Note: the PDK is modified. The flow below ran on IHP SG13G2 with a modified .lib file, in which the cells' delays, pin capacitances and power were randomly rescaled. The results are therefore not those of the original IHP SG13G2. The other PDK files (.lef, .gds, wire RC) are unchanged.

## config.mk

```make
export PLATFORM = ihp-sg13g2
export DESIGN_NAME = instr_fetch_unit
export DESIGN_NICKNAME = d
export VERILOG_FILES = /design/src/rtl/riscv_pkg.sv /design/src/rtl/instr_fetch_unit.sv
export SDC_FILE = /design/constraint.sdc
export NUM_CORES = 1
export LEC_CHECK = 0
export BUFFER_PORTS_ARGS = -buffer_cell sg13g2_buf_4
export CORE_ASPECT_RATIO = 1.1
export CORE_MARGIN = 35
export CORE_UTILIZATION = 55
export CTS_BUF_LIST = sg13g2_buf_2 sg13g2_buf_4 sg13g2_buf_8
export DETAILED_ROUTE_END_ITERATION = 7
export GPL_TIMING_DRIVEN = 0
export LIB_FILES = /design/modified/sg13g2_stdcell_typ_1p20V_25C.lib
export MAX_ROUTING_LAYER = Metal4
export PLACE_DENSITY = 0.95
export SLEW_MARGIN = 20
export SYNTH_ARGS = -nofsm -noshare
export SYNTH_HDL_FRONTEND = slang
export SYNTH_SLANG_ARGS = --single-unit
```

## constraint.sdc

```tcl
create_clock -name clk -period 1.45 [get_ports clk]
set_input_delay 0.29 -clock clk [delete_from_list [all_inputs] [get_ports clk]]
set_output_delay 0.29 -clock clk [all_outputs]
set_load 0.05 [all_outputs]
```

## src/rtl/riscv_pkg.sv

```systemverilog
// riscv_pkg: shared ISA constants and fetch-state encoding for the front end
package riscv_pkg;
  localparam int XLEN = 32;
  localparam logic [31:0] NOP_INSTR = 32'h0000_0013;
  localparam logic [6:0] R_TYPE = 7'b0110011;
  localparam logic [6:0] I_TYPE = 7'b0010011;
  localparam logic [6:0] S_TYPE = 7'b0100011;
  localparam logic [6:0] LOAD   = 7'b0000011;
  localparam logic [6:0] BRANCH = 7'b1100011;
  localparam logic [6:0] JAL    = 7'b1101111;
  localparam logic [6:0] JALR   = 7'b1100111;
  typedef enum logic [2:0] {IDLE, FETCH, WAIT, DROP, HOLD} fetch_state_e;
endpackage

```

## src/rtl/instr_fetch_unit.sv

```systemverilog
// instr_fetch_unit: PC, single-outstanding imem fetch and decode-stage instruction register
module instr_fetch_unit import riscv_pkg::*; #(
  parameter logic [XLEN-1:0] RESET_PC = '0
) (
  input  logic            clk,
  input  logic            rst,
  output logic            imem_req_valid,
  input  logic            imem_req_ready,
  output logic [XLEN-1:0] imem_req_addr,
  input  logic            imem_rsp_valid,
  input  logic [31:0]     imem_rsp_data,
  output logic            dec_valid,
  input  logic            dec_ready,
  output logic [31:0]     dec_instr,
  output logic [XLEN-1:0] dec_pc,
  output logic [6:0]      dec_op,
  output logic [2:0]      dec_funct3,
  output logic            dec_funct7,
  input  logic            redirect,
  input  logic [XLEN-1:0] redirect_target
);
  fetch_state_e state;
  logic [XLEN-1:0] pc_q, req_pc, tgt;
  assign tgt = redirect_target & ~XLEN'(3);
  assign imem_req_valid = state == FETCH;
  assign imem_req_addr = pc_q;
  assign dec_valid = state == HOLD;
  assign dec_op = dec_instr[6:0];
  assign dec_funct3 = dec_instr[14:12];
  assign dec_funct7 = dec_instr[30];
  always_ff @(posedge clk) begin
    if (rst) begin
      state <= IDLE;
      pc_q <= RESET_PC;
      req_pc <= RESET_PC;
      dec_instr <= NOP_INSTR;
      dec_pc <= '0;
    end else begin
      if (redirect) pc_q <= tgt;
      case (state)
        IDLE: state <= FETCH;
        FETCH: if (imem_req_ready) begin
          state <= redirect ? DROP : WAIT;
          req_pc <= pc_q;
        end
        WAIT: if (redirect) state <= imem_rsp_valid ? FETCH : DROP;
          else if (imem_rsp_valid) begin
            state <= HOLD;
            dec_instr <= imem_rsp_data;
            dec_pc <= req_pc;
            pc_q <= req_pc + XLEN'(4);
          end
        DROP: if (imem_rsp_valid) state <= FETCH;
        HOLD: if (redirect || dec_ready) state <= FETCH;
        default: state <= IDLE;
      endcase
    end
  end
endmodule

```

## ihp-sg13g2_excerpts/config.mk

```make
# Some lines of ihp-sg13g2/config.mk
# A value set with ?= is a default, which the design's own settings replace.
export DONT_USE_CELLS += \
sg13g2_lgcp_1 \
sg13g2_sighold \
sg13g2_slgcp_1 \
sg13g2_dfrbp_2
export IO_PLACER_V ?= Metal2
export IO_PLACER_H ?= Metal3
export MIN_ROUTING_LAYER    ?= Metal2
export MAX_ROUTING_LAYER    ?= Metal5
```

## ihp-sg13g2_excerpts/tech.lef

```lef
# Some lines of ihp-sg13g2/lef/sg13g2_tech.lef
LAYER Metal1
  TYPE ROUTING ;
  DIRECTION HORIZONTAL ;
  PITCH 0.42 ;
  WIDTH 0.16 ;
END Metal1
LAYER Metal2
  TYPE ROUTING ;
  DIRECTION VERTICAL ;
  PITCH 0.48 ;
  WIDTH 0.20 ;
END Metal2
LAYER Metal3
  TYPE ROUTING ;
  DIRECTION HORIZONTAL ;
  PITCH 0.42 ;
  WIDTH 0.20 ;
END Metal3
LAYER Metal4
  TYPE ROUTING ;
  DIRECTION VERTICAL ;
  PITCH 0.48 ;
  WIDTH 0.20 ;
END Metal4
LAYER Metal5
  TYPE ROUTING ;
  DIRECTION HORIZONTAL ;
  PITCH 0.42 ;
  WIDTH 0.20 ;
END Metal5
# Some lines of ihp-sg13g2/lef/sg13g2_stdcell.lef
SITE CoreSite
  CLASS CORE ;
  SIZE 0.48 BY 3.78 ;
END CoreSite
```

## ihp-sg13g2_excerpts/setRC.tcl

```tcl
# Some lines of ihp-sg13g2/setRC.tcl
# kohm/um and pF/um, for estimates until the routed wires are extracted.
set_layer_rc -layer Metal2 -resistance 2.53519E-03 -capacitance 1.69121E-04
set_layer_rc -layer Metal3 -resistance 1.54329E-03 -capacitance 1.82832E-04
set_layer_rc -layer Metal4 -resistance 6.31424E-04 -capacitance 1.66454E-04
set_layer_rc -layer Metal5 -resistance 6.84051E-04 -capacitance 8.57431E-05
set_wire_rc -signal -resistance 2.07259E-03 -capacitance 1.73072E-04
set_wire_rc -clock -resistance 2.48603E-03 -capacitance 1.44812E-04
```

## ihp-sg13g2_excerpts/modified/cells.lib

```liberty
/* Modified .lib (not the original IHP SG13G2 values) */
/* An excerpt, not the whole library; the values are the modified ones that the flow read. It holds,
   for a selection of cell families, the type with the most total area after synthesis of run 1. It
   also covers part of the worst setup path after synthesis of run 1. Delay tables are given for
   some arcs of that path, cut to the rows and columns near its slews and loads. The other tables
   are samples, cut to their first index points. Other cells, attributes and tables are omitted. */
/* /design/modified/sg13g2_stdcell_typ_1p20V_25C.lib (modified) */
library (sg13g2_stdcell_typ_1p20V_25C) {
  delay_model : table_lookup;
  capacitive_load_unit (1,pf);
  leakage_power_unit : "1pW";
  time_unit : "1ns";
  voltage_unit : "1V";
  input_threshold_pct_fall : 50;
  input_threshold_pct_rise : 50;
  nom_voltage : 1.2;
  output_threshold_pct_fall : 50;
  output_threshold_pct_rise : 50;
  slew_lower_threshold_pct_fall : 20;
  slew_lower_threshold_pct_rise : 20;
  slew_upper_threshold_pct_fall : 80;
  slew_upper_threshold_pct_rise : 80;
  power_lut_template (POWER_7x7ds1) {
    variable_1 : input_transition_time;
    variable_2 : total_output_net_capacitance;
  }
  lu_table_template (TIMING_DELAY_7x7ds1) {
    variable_1 : input_net_transition;
    variable_2 : total_output_net_capacitance;
  }
  power_lut_template (passive_POWER_7x1ds1) {
    variable_1 : input_transition_time;
  }
  cell (sg13g2_a21oi_1) {
    area : 9.072;
    cell_leakage_power : 113.332;
    pin (Y) {
      direction : "output";
      function : "!((A1*A2)+B1)";
      max_capacitance : 0.3;
      timing () {
        related_pin : "A1";
        timing_sense : negative_unate;
        timing_type : combinational;
        cell_rise (TIMING_DELAY_7x7ds1) {
          index_1 ("0.0186, 0.0966");
          index_2 ("0.001, 0.0234");
          values ( \
            "0.0403428, 0.153685", \
            "0.0624771, 0.181599" \
          );
        }
      }
      internal_power () {
        related_pin : "B1";
        rise_power (POWER_7x7ds1) {
          index_1 ("0.0186, 0.0966");
          index_2 ("0.001, 0.0234, 0.039");
          values ( \
            "0.00134492, 0.00161325, 0.0015885", \
            "0.00130927, 0.00146401, 0.00149281" \
          );
        }
      }
    }
    pin (A1) {
      direction : "input";
      capacitance : 0.0039181;
      rise_capacitance : 0.0038817;
      fall_capacitance : 0.0039545;
    }
    pin (A2) {
      direction : "input";
      capacitance : 0.00396434;
      rise_capacitance : 0.00402457;
      fall_capacitance : 0.00390411;
    }
    pin (B1) {
      direction : "input";
      capacitance : 0.00374178;
      rise_capacitance : 0.00383344;
      fall_capacitance : 0.00365013;
    }
  }
  cell (sg13g2_and2_1) {
    area : 9.072;
    cell_leakage_power : 105.96;
    pin (X) {
      direction : "output";
      function : "(A*B)";
      max_capacitance : 0.3;
      timing () {
        related_pin : "B";
        timing_sense : positive_unate;
        timing_type : combinational;
        cell_rise (TIMING_DELAY_7x7ds1) {
          index_1 ("0.6408, 1.263");
          index_2 ("0.001, 0.0234, 0.039");
          values ( \
            "0.161763, 0.229068, 0.26489", \
            "0.207086, 0.285267, 0.322495" \
          );
        }
      }
    }
    pin (A) {
      direction : "input";
      capacitance : 0.00266969;
      rise_capacitance : 0.00267159;
      fall_capacitance : 0.00266778;
    }
    pin (B) {
      direction : "input";
      capacitance : 0.00266293;
      rise_capacitance : 0.00271897;
      fall_capacitance : 0.00260688;
    }
  }
  cell (sg13g2_buf_1) {
    area : 7.2576;
    cell_leakage_power : 108.111;
    pin (X) {
      direction : "output";
      function : "A";
      max_capacitance : 0.3;
      timing () {
        related_pin : "A";
        timing_sense : positive_unate;
        timing_type : combinational;
        cell_rise (TIMING_DELAY_7x7ds1) {
          index_1 ("0.0186, 0.0966");
          index_2 ("0.001, 0.0234, 0.039, 0.0648, 0.108");
          values ( \
            "0.0402577, 0.0934052, 0.128702, 0.186963, 0.284285", \
            "0.0672092, 0.120875, 0.156229, 0.214399, 0.311869" \
          );
        }
      }
    }
    pin (A) {
      direction : "input";
      capacitance : 0.0026029;
      rise_capacitance : 0.00263664;
      fall_capacitance : 0.00256916;
    }
  }
  cell (sg13g2_dfrbpq_1) {
    area : 48.9888;
    cell_leakage_power : 500.306;
    pin (Q) {
      direction : "output";
      function : "IQ";
      max_capacitance : 0.3;
      timing () {
        related_pin : "CLK";
        timing_sense : non_unate;
        timing_type : rising_edge;
        cell_rise (TIMING_DELAY_7x7ds1) {
          index_1 ("0.0186, 0.0966");
          index_2 ("0.001, 0.0234, 0.039");
          values ( \
            "0.184448, 0.261436, 0.312549", \
            "0.228782, 0.306448, 0.357698" \
          );
        }
      }
    }
    pin (CLK) {
      direction : "input";
      capacitance : 0.00312974;
      rise_capacitance : 0.00335537;
      fall_capacitance : 0.0028665;
      internal_power () {
        rise_power (passive_POWER_7x1ds1) {
          index_1 ("0.0186, 0.0966, 0.174");
          values ( \
            "0.0100526, 0.00970106, 0.00972508" \
          );
        }
      }
    }
    pin (D) {
      direction : "input";
      capacitance : 0.00160417;
      rise_capacitance : 0.00159277;
      fall_capacitance : 0.00161558;
    }
    pin (RESET_B) {
      direction : "input";
      capacitance : 0.00574793;
      rise_capacitance : 0.00575915;
      fall_capacitance : 0.00573857;
    }
    ff (IQ,IQN) {
      clear : "RESET_B'";
      clocked_on : "CLK";
      next_state : "D";
    }
  }
  cell (sg13g2_inv_1) {
    area : 5.4432;
    cell_leakage_power : 47.2524;
    pin (Y) {
      direction : "output";
      function : "!(A)";
      max_capacitance : 0.3;
      timing () {
        related_pin : "A";
        timing_sense : negative_unate;
        timing_type : combinational;
        cell_fall (TIMING_DELAY_7x7ds1) {
          index_1 ("0.0186, 0.0966");
          index_2 ("0.001, 0.0234");
          values ( \
            "0.0155094, 0.0562756", \
            "0.0309537, 0.091923" \
          );
        }
      }
    }
    pin (A) {
      direction : "input";
      capacitance : 0.00283878;
      rise_capacitance : 0.00289001;
      fall_capacitance : 0.00278755;
    }
  }
  cell (sg13g2_mux2_1) {
    area : 18.144;
    cell_leakage_power : 189.681;
    pin (X) {
      direction : "output";
      function : "(!S*A0)+(S*A1)";
      max_capacitance : 0.3;
      timing () {
        related_pin : "A0";
        timing_sense : positive_unate;
        timing_type : combinational;
        cell_rise (TIMING_DELAY_7x7ds1) {
          index_1 ("0.0186, 0.0966");
          index_2 ("0.001, 0.0234, 0.039");
          values ( \
            "0.087094, 0.164946, 0.213881", \
            "0.126244, 0.204463, 0.253504" \
          );
        }
      }
    }
    pin (A0) {
      direction : "input";
      capacitance : 0.00258591;
      rise_capacitance : 0.0026254;
      fall_capacitance : 0.00254641;
    }
    pin (A1) {
      direction : "input";
      capacitance : 0.00268269;
      rise_capacitance : 0.00272202;
      fall_capacitance : 0.00264336;
    }
    pin (S) {
      direction : "input";
      capacitance : 0.00469679;
      rise_capacitance : 0.00473983;
      fall_capacitance : 0.00465375;
    }
  }
  cell (sg13g2_nand2_1) {
    area : 7.2576;
    cell_leakage_power : 88.5577;
    pin (Y) {
      direction : "output";
      function : "!(A*B)";
      max_capacitance : 0.3;
      timing () {
        related_pin : "B";
        timing_sense : negative_unate;
        timing_type : combinational;
        cell_fall (TIMING_DELAY_7x7ds1) {
          index_1 ("0.0966, 0.174");
          index_2 ("0.001, 0.0234");
          values ( \
            "0.0590975, 0.163409", \
            "0.0732315, 0.194395" \
          );
        }
      }
      internal_power () {
        related_pin : "B";
        rise_power (POWER_7x7ds1) {
          index_1 ("0.0186, 0.0966, 0.174");
          index_2 ("0.001, 0.0234, 0.039");
          values ( \
            "0.0017647, 0.00189817, 0.00187584", \
            "0.00162669, 0.00177502, 0.00177972", \
            "0.00173194, 0.00171923, 0.0017528" \
          );
        }
      }
    }
    pin (A) {
      direction : "input";
      capacitance : 0.00366513;
      rise_capacitance : 0.0037181;
      fall_capacitance : 0.00361216;
    }
    pin (B) {
      direction : "input";
      capacitance : 0.00378221;
      rise_capacitance : 0.00393196;
      fall_capacitance : 0.00363245;
    }
  }
  cell (sg13g2_nor2b_1) {
    area : 9.072;
    cell_leakage_power : 125.048;
    pin (Y) {
      direction : "output";
      function : "!(A+!B_N)";
      max_capacitance : 0.3;
    }
    pin (A) {
      direction : "input";
      capacitance : 0.00266037;
      rise_capacitance : 0.00272762;
      fall_capacitance : 0.00259312;
    }
    pin (B_N) {
      direction : "input";
      capacitance : 0.002062;
      rise_capacitance : 0.00208948;
      fall_capacitance : 0.00203452;
    }
  }
  cell (sg13g2_nor3_1) {
    area : 9.072;
    pin (Y) {
      direction : "output";
      function : "!(A+B+C)";
      max_capacitance : 0.3;
      timing () {
        related_pin : "B";
        timing_sense : negative_unate;
        timing_type : combinational;
        cell_rise (TIMING_DELAY_7x7ds1) {
          index_1 ("0.0186, 0.0966");
          index_2 ("0.0234, 0.039, 0.0648, 0.108");
          values ( \
            "0.307988, 0.463899, 0.720644, 1.15076", \
            "0.340739, 0.49707, 0.754634, 1.18552" \
          );
        }
      }
    }
    pin (A) {
      direction : "input";
      capacitance : 0.00273999;
      rise_capacitance : 0.00270282;
      fall_capacitance : 0.00277716;
    }
    pin (B) {
      direction : "input";
      capacitance : 0.00275026;
      rise_capacitance : 0.00274151;
      fall_capacitance : 0.00275901;
    }
    pin (C) {
      direction : "input";
      capacitance : 0.00263787;
      rise_capacitance : 0.00270832;
      fall_capacitance : 0.00256742;
    }
  }
  cell (sg13g2_o21ai_1) {
    area : 9.072;
    cell_leakage_power : 101.312;
    pin (Y) {
      direction : "output";
      function : "!((A1+A2)*B1)";
      max_capacitance : 0.3;
      timing () {
        related_pin : "A1";
        timing_sense : negative_unate;
        timing_type : combinational;
        cell_rise (TIMING_DELAY_7x7ds1) {
          index_1 ("0.0186, 0.0966, 0.174");
          index_2 ("0.001, 0.0234, 0.039");
          values ( \
            "0.0808782, 0.270589, 0.400491", \
            "0.115371, 0.309799, 0.440043", \
            "0.1378, 0.343356, 0.474077" \
          );
        }
      }
    }
    pin (A1) {
      direction : "input";
      capacitance : 0.00431558;
      rise_capacitance : 0.00443415;
      fall_capacitance : 0.00419702;
    }
    pin (A2) {
      direction : "input";
      capacitance : 0.00427597;
      rise_capacitance : 0.00451525;
      fall_capacitance : 0.00403668;
    }
    pin (B1) {
      direction : "input";
      capacitance : 0.00410833;
      rise_capacitance : 0.00422351;
      fall_capacitance : 0.00399314;
    }
  }
  cell (sg13g2_or2_1) {
    area : 9.072;
    cell_leakage_power : 153.959;
    pin (X) {
      direction : "output";
      function : "(A+B)";
      max_capacitance : 0.3;
      timing () {
        related_pin : "A";
        timing_sense : positive_unate;
        timing_type : combinational;
        cell_rise (TIMING_DELAY_7x7ds1) {
          index_1 ("0.0186, 0.0966, 0.174");
          index_2 ("0.001, 0.0234, 0.039");
          values ( \
            "0.045657, 0.0990962, 0.134277", \
            "0.0757596, 0.129623, 0.164846", \
            "0.0951726, 0.14974, 0.18493" \
          );
        }
      }
    }
    pin (A) {
      direction : "input";
      capacitance : 0.00259219;
      rise_capacitance : 0.00258227;
      fall_capacitance : 0.0026021;
    }
    pin (B) {
      direction : "input";
      capacitance : 0.00241198;
      rise_capacitance : 0.00246641;
      fall_capacitance : 0.00235753;
    }
  }
  cell (sg13g2_tiehi) {
    area : 7.2576;
    cell_leakage_power : 58.6468;
    pin (L_HI) {
      direction : "output";
      function : "1";
    }
  }
  cell (sg13g2_xor2_1) {
    area : 14.5152;
    cell_leakage_power : 221.78;
    pin (X) {
      direction : "output";
      function : "(A^B)";
      max_capacitance : 0.3;
      timing () {
        related_pin : "A";
        timing_sense : non_unate;
        timing_type : combinational;
        cell_rise (TIMING_DELAY_7x7ds1) {
          index_1 ("0.0186, 0.0966");
          index_2 ("0.001, 0.0234, 0.039");
          values ( \
            "0.0651861, 0.21164, 0.311947", \
            "0.096947, 0.248381, 0.349014" \
          );
        }
      }
    }
    pin (A) {
      direction : "input";
      capacitance : 0.00626234;
      rise_capacitance : 0.00633688;
      fall_capacitance : 0.0061878;
    }
    pin (B) {
      direction : "input";
      capacitance : 0.00559781;
      rise_capacitance : 0.00568628;
      fall_capacitance : 0.00550935;
    }
  }
}
```

The following results are with the modified .lib, not the original.
== Use of the excerpt's cells after synthesis of run 1 ==
Instances and area
  dfrbpq_1: number 131, total area 6417.5 µm²
  nand2_1: number 224, total area 1625.7 µm²
  a21oi_1: number 107, total area 970.7 µm²
  buf_1: number 55, total area 399.2 µm²
  o21ai_1: number 34, total area 308.4 µm²
  xor2_1: number 15, total area 217.7 µm²
  nor2b_1: number 23, total area 208.7 µm²
  or2_1: number 17, total area 154.2 µm²
  and2_1: number 13, total area 117.9 µm²
  mux2_1: number 4, total area 72.6 µm²
  inv_1: number 9, total area 49.0 µm²
  nor3_1: number 5, total area 45.4 µm²
  tiehi: number 1, total area 7.3 µm²
  other types (18): number 110, total area 1216.7 µm²
  all cells: number 748, total area 11811.0 µm²

== Worst setup path after synthesis of run 1, arc by arc ==
No wires, ideal clock.
Start of the path
  kind: register -> register
  launch clock arrival: 0.0000 ns
Arcs
  dfrbpq_1: pins CLK -> Q, edge in and out rise -> rise, slew at the input 0.0000 ns, load 0.0168 pF, arc delay 0.2281 ns
  inv_1: pins A -> Y, edge in and out rise -> fall, slew at the input 0.0918 ns, load 0.0067 pF, arc delay 0.0452 ns
  nor3_1: pins B -> Y, edge in and out fall -> rise, slew at the input 0.0316 ns, load 0.0606 pF, arc delay 0.6846 ns
  and2_1: pins B -> X, edge in and out rise -> rise, slew at the input 0.8799 ns, load 0.0026 pF, arc delay 0.1844 ns
  buf_1: pins A -> X, edge in and out rise -> rise, slew at the input 0.0389 ns, load 0.0166 pF, arc delay 0.0844 ns
  buf_1: pins A -> X, edge in and out rise -> rise, slew at the input 0.0625 ns, load 0.0393 pF, arc delay 0.1449 ns
  nand2_1: pins B -> Y, edge in and out rise -> fall, slew at the input 0.1361 ns, load 0.0040 pF, arc delay 0.0812 ns
  a21oi_1: pins A1 -> Y, edge in and out fall -> rise, slew at the input 0.0769 ns, load 0.0016 pF, arc delay 0.0600 ns
At the end point
  arrival time: 1.5129 ns
  required time: 1.3034 ns
  setup slack: -0.2095 ns

The following results are with the modified .lib, not the original.
==> impl_metrics.json, run 1 <==
{
  "min_period_ns": 1.46,
  "whs_ns": 0.209,
  "rsz0062_at_grt": "yes",
  "required_ns": 1.54,
  "drt_iter0_drc": 665,
  "outcome": "complete, but fails checks",
  "synth_area_um2": 11800,
  "clock-root-buffer": "buf_8",
  "dr_wl_metal4_um": 4510,
  "place.gp.congestion": 0.662,
  "post_drt_wl_per_cell_um": 32.8,
  "postPlaceCellArea_um2": 15600,
  "drv_cap": 0,
  "slowest_delay_ns": 0.28,
  "clock_path_buffers": 3,
  "coreArea_um2": 20600,
  "synth_seq_cells": 131,
  "p_leak_nw": 363,
  "drv_fanout": 1,
  "dr.pass1.iters": 5,
  "grt_util_all_layers": 0.135,
  "setup_viol": 2,
  "path_class": "reg2reg",
  "clk_latency_ns": 0.25,
  "fp-row-count": 39,
  "slew_viol_final": 0,
  "n_tap_cell": 0,
  "htreeDepth": 5,
  "drc_errors": 0,
  "hpwl_um": 27600,
  "cts_buffers": 49,
  "antenna_found_initial": 0,
  "grt_max_degree": 17,
  "period_share": 1.00,
  "cts.sinks": 131,
  "grt_overflow": 0,
  "ys_seq_area_frac": 0.543,
  "areaGrowthSynthToFinish_pct": 45.8,
  "grt_pass1_wl_um": 51500,
  "grt_pass1_vias": 6468,
  "wl_um": 38600,
  "fp.dieW_um": 210,
  "start_util": 0.574,
  "metal3_length_um": 14400,
  "instances_no_fill": 1177,
  "routed_via_density": 6.18,
  "max_freq_mhz": 687,
  "num_antenna_cells": 0,
  "vias": 7276,
  "tightest_slew_ns": 0.305,
  "numPortBuffers": 175,
  "n_fill_cell": 719,
  "placed_cells": 1100,
  "synth_cell_types": 31,
  "die-area_um2": 46900,
  "ios": 179,
  "crit_chain": "buf_8 -> nand4_1 -> buf_4 -> nor4_2 -> nor2b_1 -> xnor2_1 -> o21ai_1",
  "wl_metal2_um": 19700,
  "critPathSlowestCell": "nor4_2",
  "finalPower_w": 0.00856,
  "synth_top_flop_cell": "dfrbpq_1",
  "ir_worst_vdd_v": 0.00865,
  "dieHeight_um": 224,
  "layout-drive-gt1-share": 0.253,
  "holdCritPathClass": "in2reg",
  "avgSynthCellArea_um2": 15.8,
  "arrival_ns": 1.54,
  "finalClockSkew_ns": 0.00754,
  "ys.warnings.count": 1,
  "endpoint_kind": "flop",
  "setup_ws_ns": -0.00511,
  "violations": "fanout limit, setup timing",
  "ant_nets": 0,
  "clkTransAtPathRegs_ns": 0.02,
  "slew_headroom": 0.878,
  "critPathLaunchType": "flop",
  "path_max_fanout": 8,
  "final_area_um2": 17200,
  "powerDensity_nw_per_um2": 497,
  "final_hold_viol_count": 0,
  "final_net_count": 1246,
  "syn_inst": 748,
  "cts_tree": "built"
}
==> metal layers <==
layer	share of wire	up-vias	GRT usage
Metal2	0.51	3322	0.267
Metal3	0.37	627	0.132
Metal5	0	-	-
Metal1	-	3327	-
Metal4	0.12	0	0.00654
==> logic make-up after synthesis <==
| logic type | Yosys count | synth area share |
|---|---|---|
| and+or+nand+nor | 340 | 0.232 |
| xor gates and xnor gates | 27 | 0.0332 |
| muxes | 4 | 0.00614 |
| DFF | 131 | 0.543 |
| other | 1 | 0.000614 |
| AOI/OAI and AO/OA | 164 | 0.130 |
| buffers and inverters | 81 | 0.0544 |
==> worst max-delay path: cells and delay by family, from the launching register on <==
| kind | cells | cell delay (ns) |
|---|---|---|
| simple gates | 3 | 0.64 |
| flops | 1 | 0.23 |
| buf+inv | 2 | 0.20 |
| xor+xnor | 1 | 0.11 |
| compound gates | 1 | 0.11 |
==> per-stage QoR <==
stage | setup TNS (ns) | setup WS (ns) | utilization
2_1_floorplan | 0 | 0.125 | -
3_3_place_gp | -0.686 | -0.0843 | 0.743
3_5_place_dp | -10.96 | -0.259 | 0.760
4_1_cts | 0 | 0.00392 | 0.821
5_1_grt | -0.691 | -0.0723 | 0.836
6_report | -0.00628 | -0.00511 | 0.836
==> sequential cells by signal, summed over array words and instances (netlist names) <==
name,count
dec_pc,32
imem_req_addr,32
dec_instr,32
state,3
req_pc,32
==> where the power goes <==
group          switching (W)  internal (W)
clock network        0.00135       0.00191
logic               0.000475      0.000207
registers          0.0000584       0.00455
total                0.00189       0.00667
==> path summary, 6_finish.rpt <==
path,from,end,slack (ns),cells past startpoint
max,req_pc[2],imem_req_addr[15],-0.005,7
min,imem_rsp_data[30],dec_instr[30],0.21,3
max reg2reg,req_pc[2],imem_req_addr[15],-0.005,7
min reg2reg,dec_instr[25],dec_instr[25],0.34,2
==> cells in the mapped netlist, types with 4 or more instances <==
| master | n | area share |
|---|---|---|
| a21oi_1 | 107 | 0.082 |
| a22oi_1 | 20 | 0.018 |
| and2_1 | 13 | 0.010 |
| buf_1 | 55 | 0.034 |
| buf_2 | 13 | 0.010 |
| dfrbpq_1 | 131 | 0.54 |
| inv_1 | 9 | 0.0041 |
| mux2_1 | 4 | 0.0061 |
| nand2_1 | 224 | 0.14 |
| nand3_1 | 17 | 0.013 |
| nand4_1 | 15 | 0.014 |
| nor2_1 | 13 | 0.0080 |
| nor2b_1 | 23 | 0.018 |
| nor3_1 | 5 | 0.0038 |
| nor4_1 | 4 | 0.0037 |
| o21ai_1 | 34 | 0.026 |
| or2_1 | 17 | 0.013 |
| xnor2_1 | 12 | 0.015 |
| xor2_1 | 15 | 0.018 |
==> what timing repair did <==
item / in CTS / in global routing
hold buffers: 0 / 0
resized for setup: 14 / 42
setup buffers: 5 / 21
setup endpoints to repair: 62 / 59
gates cloned: 0 / 0
pin swaps: 3 / 11
==> layout make-up <==
class	instances	area, um^2	area share
multi-input cells	535	4820	0.280
clock buffers	52	1180	0.0687
tie cells	131	951	0.0552
flip-flops and latches	131	6440	0.374
plain buffers	71	615	0.0357
inverters	9	49.0	0.00285
repair buffers	248	3160	0.183
==> layout by cell type, fill, tap and decap left out, drive strengths merged <==
master and n:
a21o 1, a21oi 107, a221oi 2, a22oi 20, and2 13, and3 2, and4 1, buf 371
dfrbpq 131, inv 9, mux2 4, nand2 224, nand2b 1, nand3 17, nand4 15, nor2 14
nor2b 23, nor3 6, nor4 6, o21ai 34, or2 17, or4 1, tiehi 131, xnor2 12
xor2 15
Note: power is estimated with default switching activity, not from simulation.
==> run 2, diff against run 1 <==
--- a/config.mk
+++ b/config.mk
@@ -6,9 +6,11 @@
 export NUM_CORES = 1
 export LEC_CHECK = 0
 export BUFFER_PORTS_ARGS = -buffer_cell sg13g2_buf_4
+export CELL_PAD_IN_SITES_DETAIL_PLACEMENT = 0
+export CELL_PAD_IN_SITES_GLOBAL_PLACEMENT = 1
 export CORE_ASPECT_RATIO = 1.1
 export CORE_MARGIN = 35
-export CORE_UTILIZATION = 55
+export CORE_UTILIZATION = 43
 export CTS_BUF_LIST = sg13g2_buf_2 sg13g2_buf_4 sg13g2_buf_8
 export DETAILED_ROUTE_END_ITERATION = 7
 export GPL_TIMING_DRIVEN = 0
The following results are with the modified .lib, not the original.
==> impl_metrics.json, run 2 (synthesized netlist as in run 1, its figures left out) <==
{
  "metal3_usage": 0.119,
  "num_antenna_cells": 0,
  "postPlaceCellArea_um2": 15600,
  "drv_cap": 0,
  "ir_worst_vdd_v": 0.0108,
  "violations": "fanout limit",
  "grt_max_degree": 17,
  "grt_util_all_layers": 0.113,
  "slew_viol_final": 0,
  "fp.dieW_um": 228,
  "grt_pass1_vias": 6516,
  "routed_via_density": 5.43,
  "seq_area_um2": 6440,
  "grt_util_metal2": 0.209,
  "wl_um": 34400,
  "coreArea_um2": 26900,
  "path_max_fanout": 8,
  "layout_common_cells": "220 x nand2_1, 185 x buf_4, 131 x tiehi, 120 x dfrbpq_1, 107 x a21oi_1",
  "multi_input_area_um2": 4810,
  "required_ns": 1.53,
  "ios": 179,
  "htreeDepth": 5,
  "drc_errors": 0,
  "fp-row-count": 45,
  "hold_buffers": 0,
  "drv_fanout": 1,
  "final_common_cell": "nand2_1",
  "n_tap_cell": 0,
  "setup_viol": 0,
  "placed_cells": 1100,
  "start_util": 0.440,
  "finalClockSkew_ns": 0.00679,
  "slew_headroom": 0.901,
  "critPathLaunchType": "flop",
  "n_fill_cell": 1413,
  "die-area_um2": 55600,
  "layout-drive-gt1-share": 0.253,
  "fin_util": 0.637,
  "drt_iter0_drc": 384,
  "place.gp.congestion": 0.667,
  "clkTransAtPathRegs_ns": 0.02,
  "vias": 6313,
  "numPortBuffers": 175,
  "holdCritPathClass": "in2reg",
  "final_net_count": 1232,
  "ant_nets": 0,
  "final_area_um2": 17100,
  "dr.pass1.iters": 4,
  "clk_latency_ns": 0.25,
  "final_hold_viol_count": 0,
  "cts.sinks": 131,
  "rsz0062_at_grt": "yes",
  "p_leak_nw": 722,
  "areaGrowthSynthToFinish_pct": 44.8,
  "outcome": "complete, but fails checks",
  "top_usage_layer": "Metal2",
  "max_freq_mhz": 707,
  "path_class": "reg2reg",
  "powerDensity_nw_per_um2": 497,
  "instances_no_fill": 1163,
  "tightest_slew_ns": 0.247,
  "clock-root-buffer": "buf_8",
  "post_drt_wl_per_cell_um": 29.6,
  "arrival_ns": 1.49,
  "grt_pass1_wl_um": 49700,
  "grt_overflow": 0,
  "dieHeight_um": 244,
  "min_period_ns": 1.41,
  "grt_use_metal4": 0.00791,
  "period_share": 0.975,
  "cts_buffers": 49,
  "endpoint_kind": "flop",
  "clock_path_buffers": 3,
  "antenna_found_initial": 0,
  "cts_tree": "built",
  "hpwl_um": 27700
}
-- run 2: cell count changes in the layout (fill, tap and decap cells not counted), moves of 2 or more --
| cell | before | now |
|---|---|---|
| nor2_2 | 6 | 3 |
| nor2_1 | 8 | 11 |
| buf_4 | 183 | 185 |
| buf_1 | 104 | 90 |
-- run 2: critical path, cell delays in order, from the launching register on --
cell and delay [ns]:
dfrbpq_1 0.31, nand2_2 0.15, nor4_2 0.19, buf_2 0.15, nand4_1 0.16, xor2_1 0.16
o21ai_1 0.13
-- run 2: cell type report --
class | count | share of cell area
sequential | 131 | 0.376
multi-input combinational | 535 | 0.281
timing repair buffer | 234 | 0.179
clock buffer | 52 | 0.0692
tie | 131 | 0.0556
buffer | 71 | 0.0360
inverter | 9 | 0.00286
-- run 2: path summary, 6_finish.rpt --
| kind | slack, ns | start | cells after the start | to |
|---|---|---|---|---|
| worst max-delay path | 0.04 | req_pc[14] | 6 | imem_req_addr[25] |
| worst min-delay path | 0.20 | imem_rsp_data[22] | 3 | dec_instr[22] |
| worst max register to register | 0.04 | req_pc[14] | 6 | imem_req_addr[25] |
| worst min register to register | 0.34 | dec_pc[6] | 2 | dec_pc[6] |
-- run 2: power breakdown --
group / switching (W) / internal, W
Combinational: 0.000449 / 0.000206
Sequential: 0.0000539 / 0.00455
Clock: 0.00133 / 0.00191
Total: 0.00183 / 0.00667
-- run 2: per-layer routing --
| layer | routed length [um] | up-vias | share of wire |
|---|---|---|---|
| Metal3 | 13900 | 182 | 0.40 |
| Metal4 | 1590 | 0 | 0.046 |
| Metal1 | - | 3281 | - |
| Metal5 | 0 | - | 0 |
| Metal2 | 18900 | 2850 | 0.55 |
-- run 2: through the flow --
step / total power [W] / setup slack, ns / setup TNS, ns / hold WS, ns
3_5_place_dp: 0.00527 / -0.316 / -11.95 / 0.333
6_report: 0.00850 / 0.0363 / 0 / 0.202
5_1_grt: 0.00874 / -0.0227 / -0.0657 / 0.173
4_1_cts: 0.00851 / 0.00861 / 0 / 0.178
2_1_floorplan: 0.00498 / 0.125 / 0 / 0.326
3_3_place_gp: 0.00524 / -0.156 / -1.43 / 0.329
-- run 2: what timing repair did --
action	in CTS	in global routing
setup buffers	7	5
endpoints found under the setup margin	66	60
gates resized for setup	18	35
endpoints found under the hold margin	0	0
pin swaps	3	6
==> run 3, diff against run 2 <==
--- a/config.mk
+++ b/config.mk
@@ -13,7 +13,7 @@
 export CORE_UTILIZATION = 43
 export CTS_BUF_LIST = sg13g2_buf_2 sg13g2_buf_4 sg13g2_buf_8
 export DETAILED_ROUTE_END_ITERATION = 7
-export GPL_TIMING_DRIVEN = 0
+export GPL_TIMING_DRIVEN = 1
 export LIB_FILES = /design/modified/sg13g2_stdcell_typ_1p20V_25C.lib
 export MAX_ROUTING_LAYER = Metal4
 export PLACE_DENSITY = 0.95
The following results are with the modified .lib, not the original.
==> impl_metrics.json, run 3 (synthesized netlist as in run 1, its figures left out) <==
{
  "p_leak_nw": 736,
  "die-area_um2": 55600,
  "holdCritPathClass": "in2reg",
  "tightest_slew_ns": 0.252,
  "finalClockSkew_ns": 0.00755,
  "min_period_ns": 1.36,
  "power_frac_clock": 0.382,
  "start_util": 0.440,
  "arrival_ns": 1.46,
  "required_ns": 1.55,
  "antenna_found_initial": 0,
  "critPathBufInv": 3,
  "fp-row-count": 45,
  "placed_cells": 1095,
  "grt_pass1_vias": 6236,
  "drv_cap": 0,
  "grt_max_degree": 17,
  "slowest_delay_ns": 0.24,
  "violations": "fanout limit",
  "clkTransAtPathRegs_ns": 0.02,
  "vias": 6066,
  "htreeDepth": 5,
  "cts.sinks": 131,
  "coreArea_um2": 26900,
  "drv_fanout": 1,
  "wl_um": 30600,
  "cp.depth": 8,
  "clock-root-buffer": "buf_8",
  "final_hold_viol_count": 0,
  "clock_path_buffers": 3,
  "grt_overflow": 0,
  "fin_util": 0.626,
  "n_tap_cell": 0,
  "post_drt_wl_per_cell_um": 26.6,
  "setup_viol": 0,
  "cts_tree": "built",
  "dieHeight_um": 244,
  "areaGrowthSynthToFinish_pct": 42.4,
  "crit_family": "simple AND/OR/NAND/NOR gates",
  "rsz0062_at_grt": "no",
  "path_class": "reg2reg",
  "instances_no_fill": 1152,
  "p_sw_w": 0.00178,
  "fp.dieW_um": 228,
  "finalSetupTns_ns": 0,
  "critPathSlowestCell": "dfrbpq_1",
  "final_common_cell": "nand2_1",
  "slew_viol_final": 0,
  "final_net_count": 1221,
  "pwr-share-comb": 0.073,
  "numPortBuffers": 176,
  "dr.pass1.iters": 4,
  "layout-drive-gt1-share": 0.214,
  "endpoint_kind": "flop",
  "whs_ns": 0.189,
  "cts_buffers": 49,
  "ios": 179,
  "powerDensity_nw_per_um2": 501,
  "drt_iter0_drc": 268,
  "period_share": 0.936,
  "grt_pass1_wl_um": 44900,
  "num_antenna_cells": 0,
  "routed_via_density": 5.27,
  "place.gp.congestion": 0.671,
  "p_sw_frac": 0.211,
  "ir_worst_vdd_v": 0.0175,
  "hold_buffers": 0,
  "hold_depth": 2,
  "drc_errors": 0,
  "max_freq_mhz": 737,
  "critPathLaunchType": "flop",
  "grt_util_all_layers": 0.100,
  "crit_chain": "nor2_1 -> nand2_1 -> nor2_1 -> buf_4 -> buf_8 -> buf_1 -> nand2_1 -> a21oi_1",
  "p_int_w": 0.00665,
  "seq_power_share": 0.545,
  "path_max_fanout": 8,
  "clk_latency_ns": 0.25,
  "layout_common_cells": "224 x nand2_1, 179 x buf_4, 131 x dfrbpq_1, 131 x tiehi, 107 x a21oi_1",
  "rr_worst_depth": 8,
  "outcome": "complete, but fails checks",
  "slew_headroom": 0.900,
  "hpwl_um": 25300,
  "ant_nets": 0
}
## run 3: cell types whose count changed in the layout (fill, tap and decap cells not counted), sizes merged
cell | before | now
buf | 357 | 346
## run 3: path summary, 6_finish.rpt
path / startpoint / to / slack [ns]
worst max-delay path: state[0] / dec_instr[23] / 0.09
worst max register to register: state[0] / dec_instr[23] / 0.09
worst min register to register: dec_pc[19] / dec_pc[19] / 0.33
worst min-delay path: rst / req_pc[18] / 0.19
## run 3: final cells by class
class | instances | area [um^2]
repair buffers | 294 | 3470
inverters | 9 | 49.0
flip-flops and latches | 131 | 6420
multi-input cells | 535 | 4750
clock buffers | 52 | 1180
fillers | 1416 | 10000
tie cells | 131 | 951
## run 3: layer usage
layer | vias up | track usage | wire length, um
Metal5 | - | - | 0
Metal4 | 0 | 0.000705 | 510
Metal3 | 112 | 0.107 | 12500
Metal2 | 2697 | 0.192 | 17600
Metal1 | 3257 | - | -
## run 3: through the flow
stage | instance area (um^2) | power (W) | setup WS (ns)
after floorplan | 12800 | 0.00498 | 0.125
after global placement | 15600 | 0.00523 | 0.0648
after detailed placement | 15600 | 0.00524 | 0.0663
after CTS | 16800 | 0.00847 | 0.0404
after global routing | 16800 | 0.00870 | 0.00208
final | 16800 | 0.00843 | 0.0930
## run 3: power groups by stage
stage	sequential (W)	clock [W]	combinational (W)
after floorplan	0.00471	0	0.000265
after global placement	0.00463	0	0.000607
after detailed placement	0.00463	0	0.000613
after CTS	0.00460	0.00326	0.000616
after global routing	0.00460	0.00342	0.000672
final	0.00460	0.00322	0.000616
## run 3: what timing repair did
| action | in CTS | in global routing |
|---|---|---|
| resized for setup | 0 | 1 |
| setup buffers | 0 | 5 |
| setup endpoints to repair | 0 | 9 |
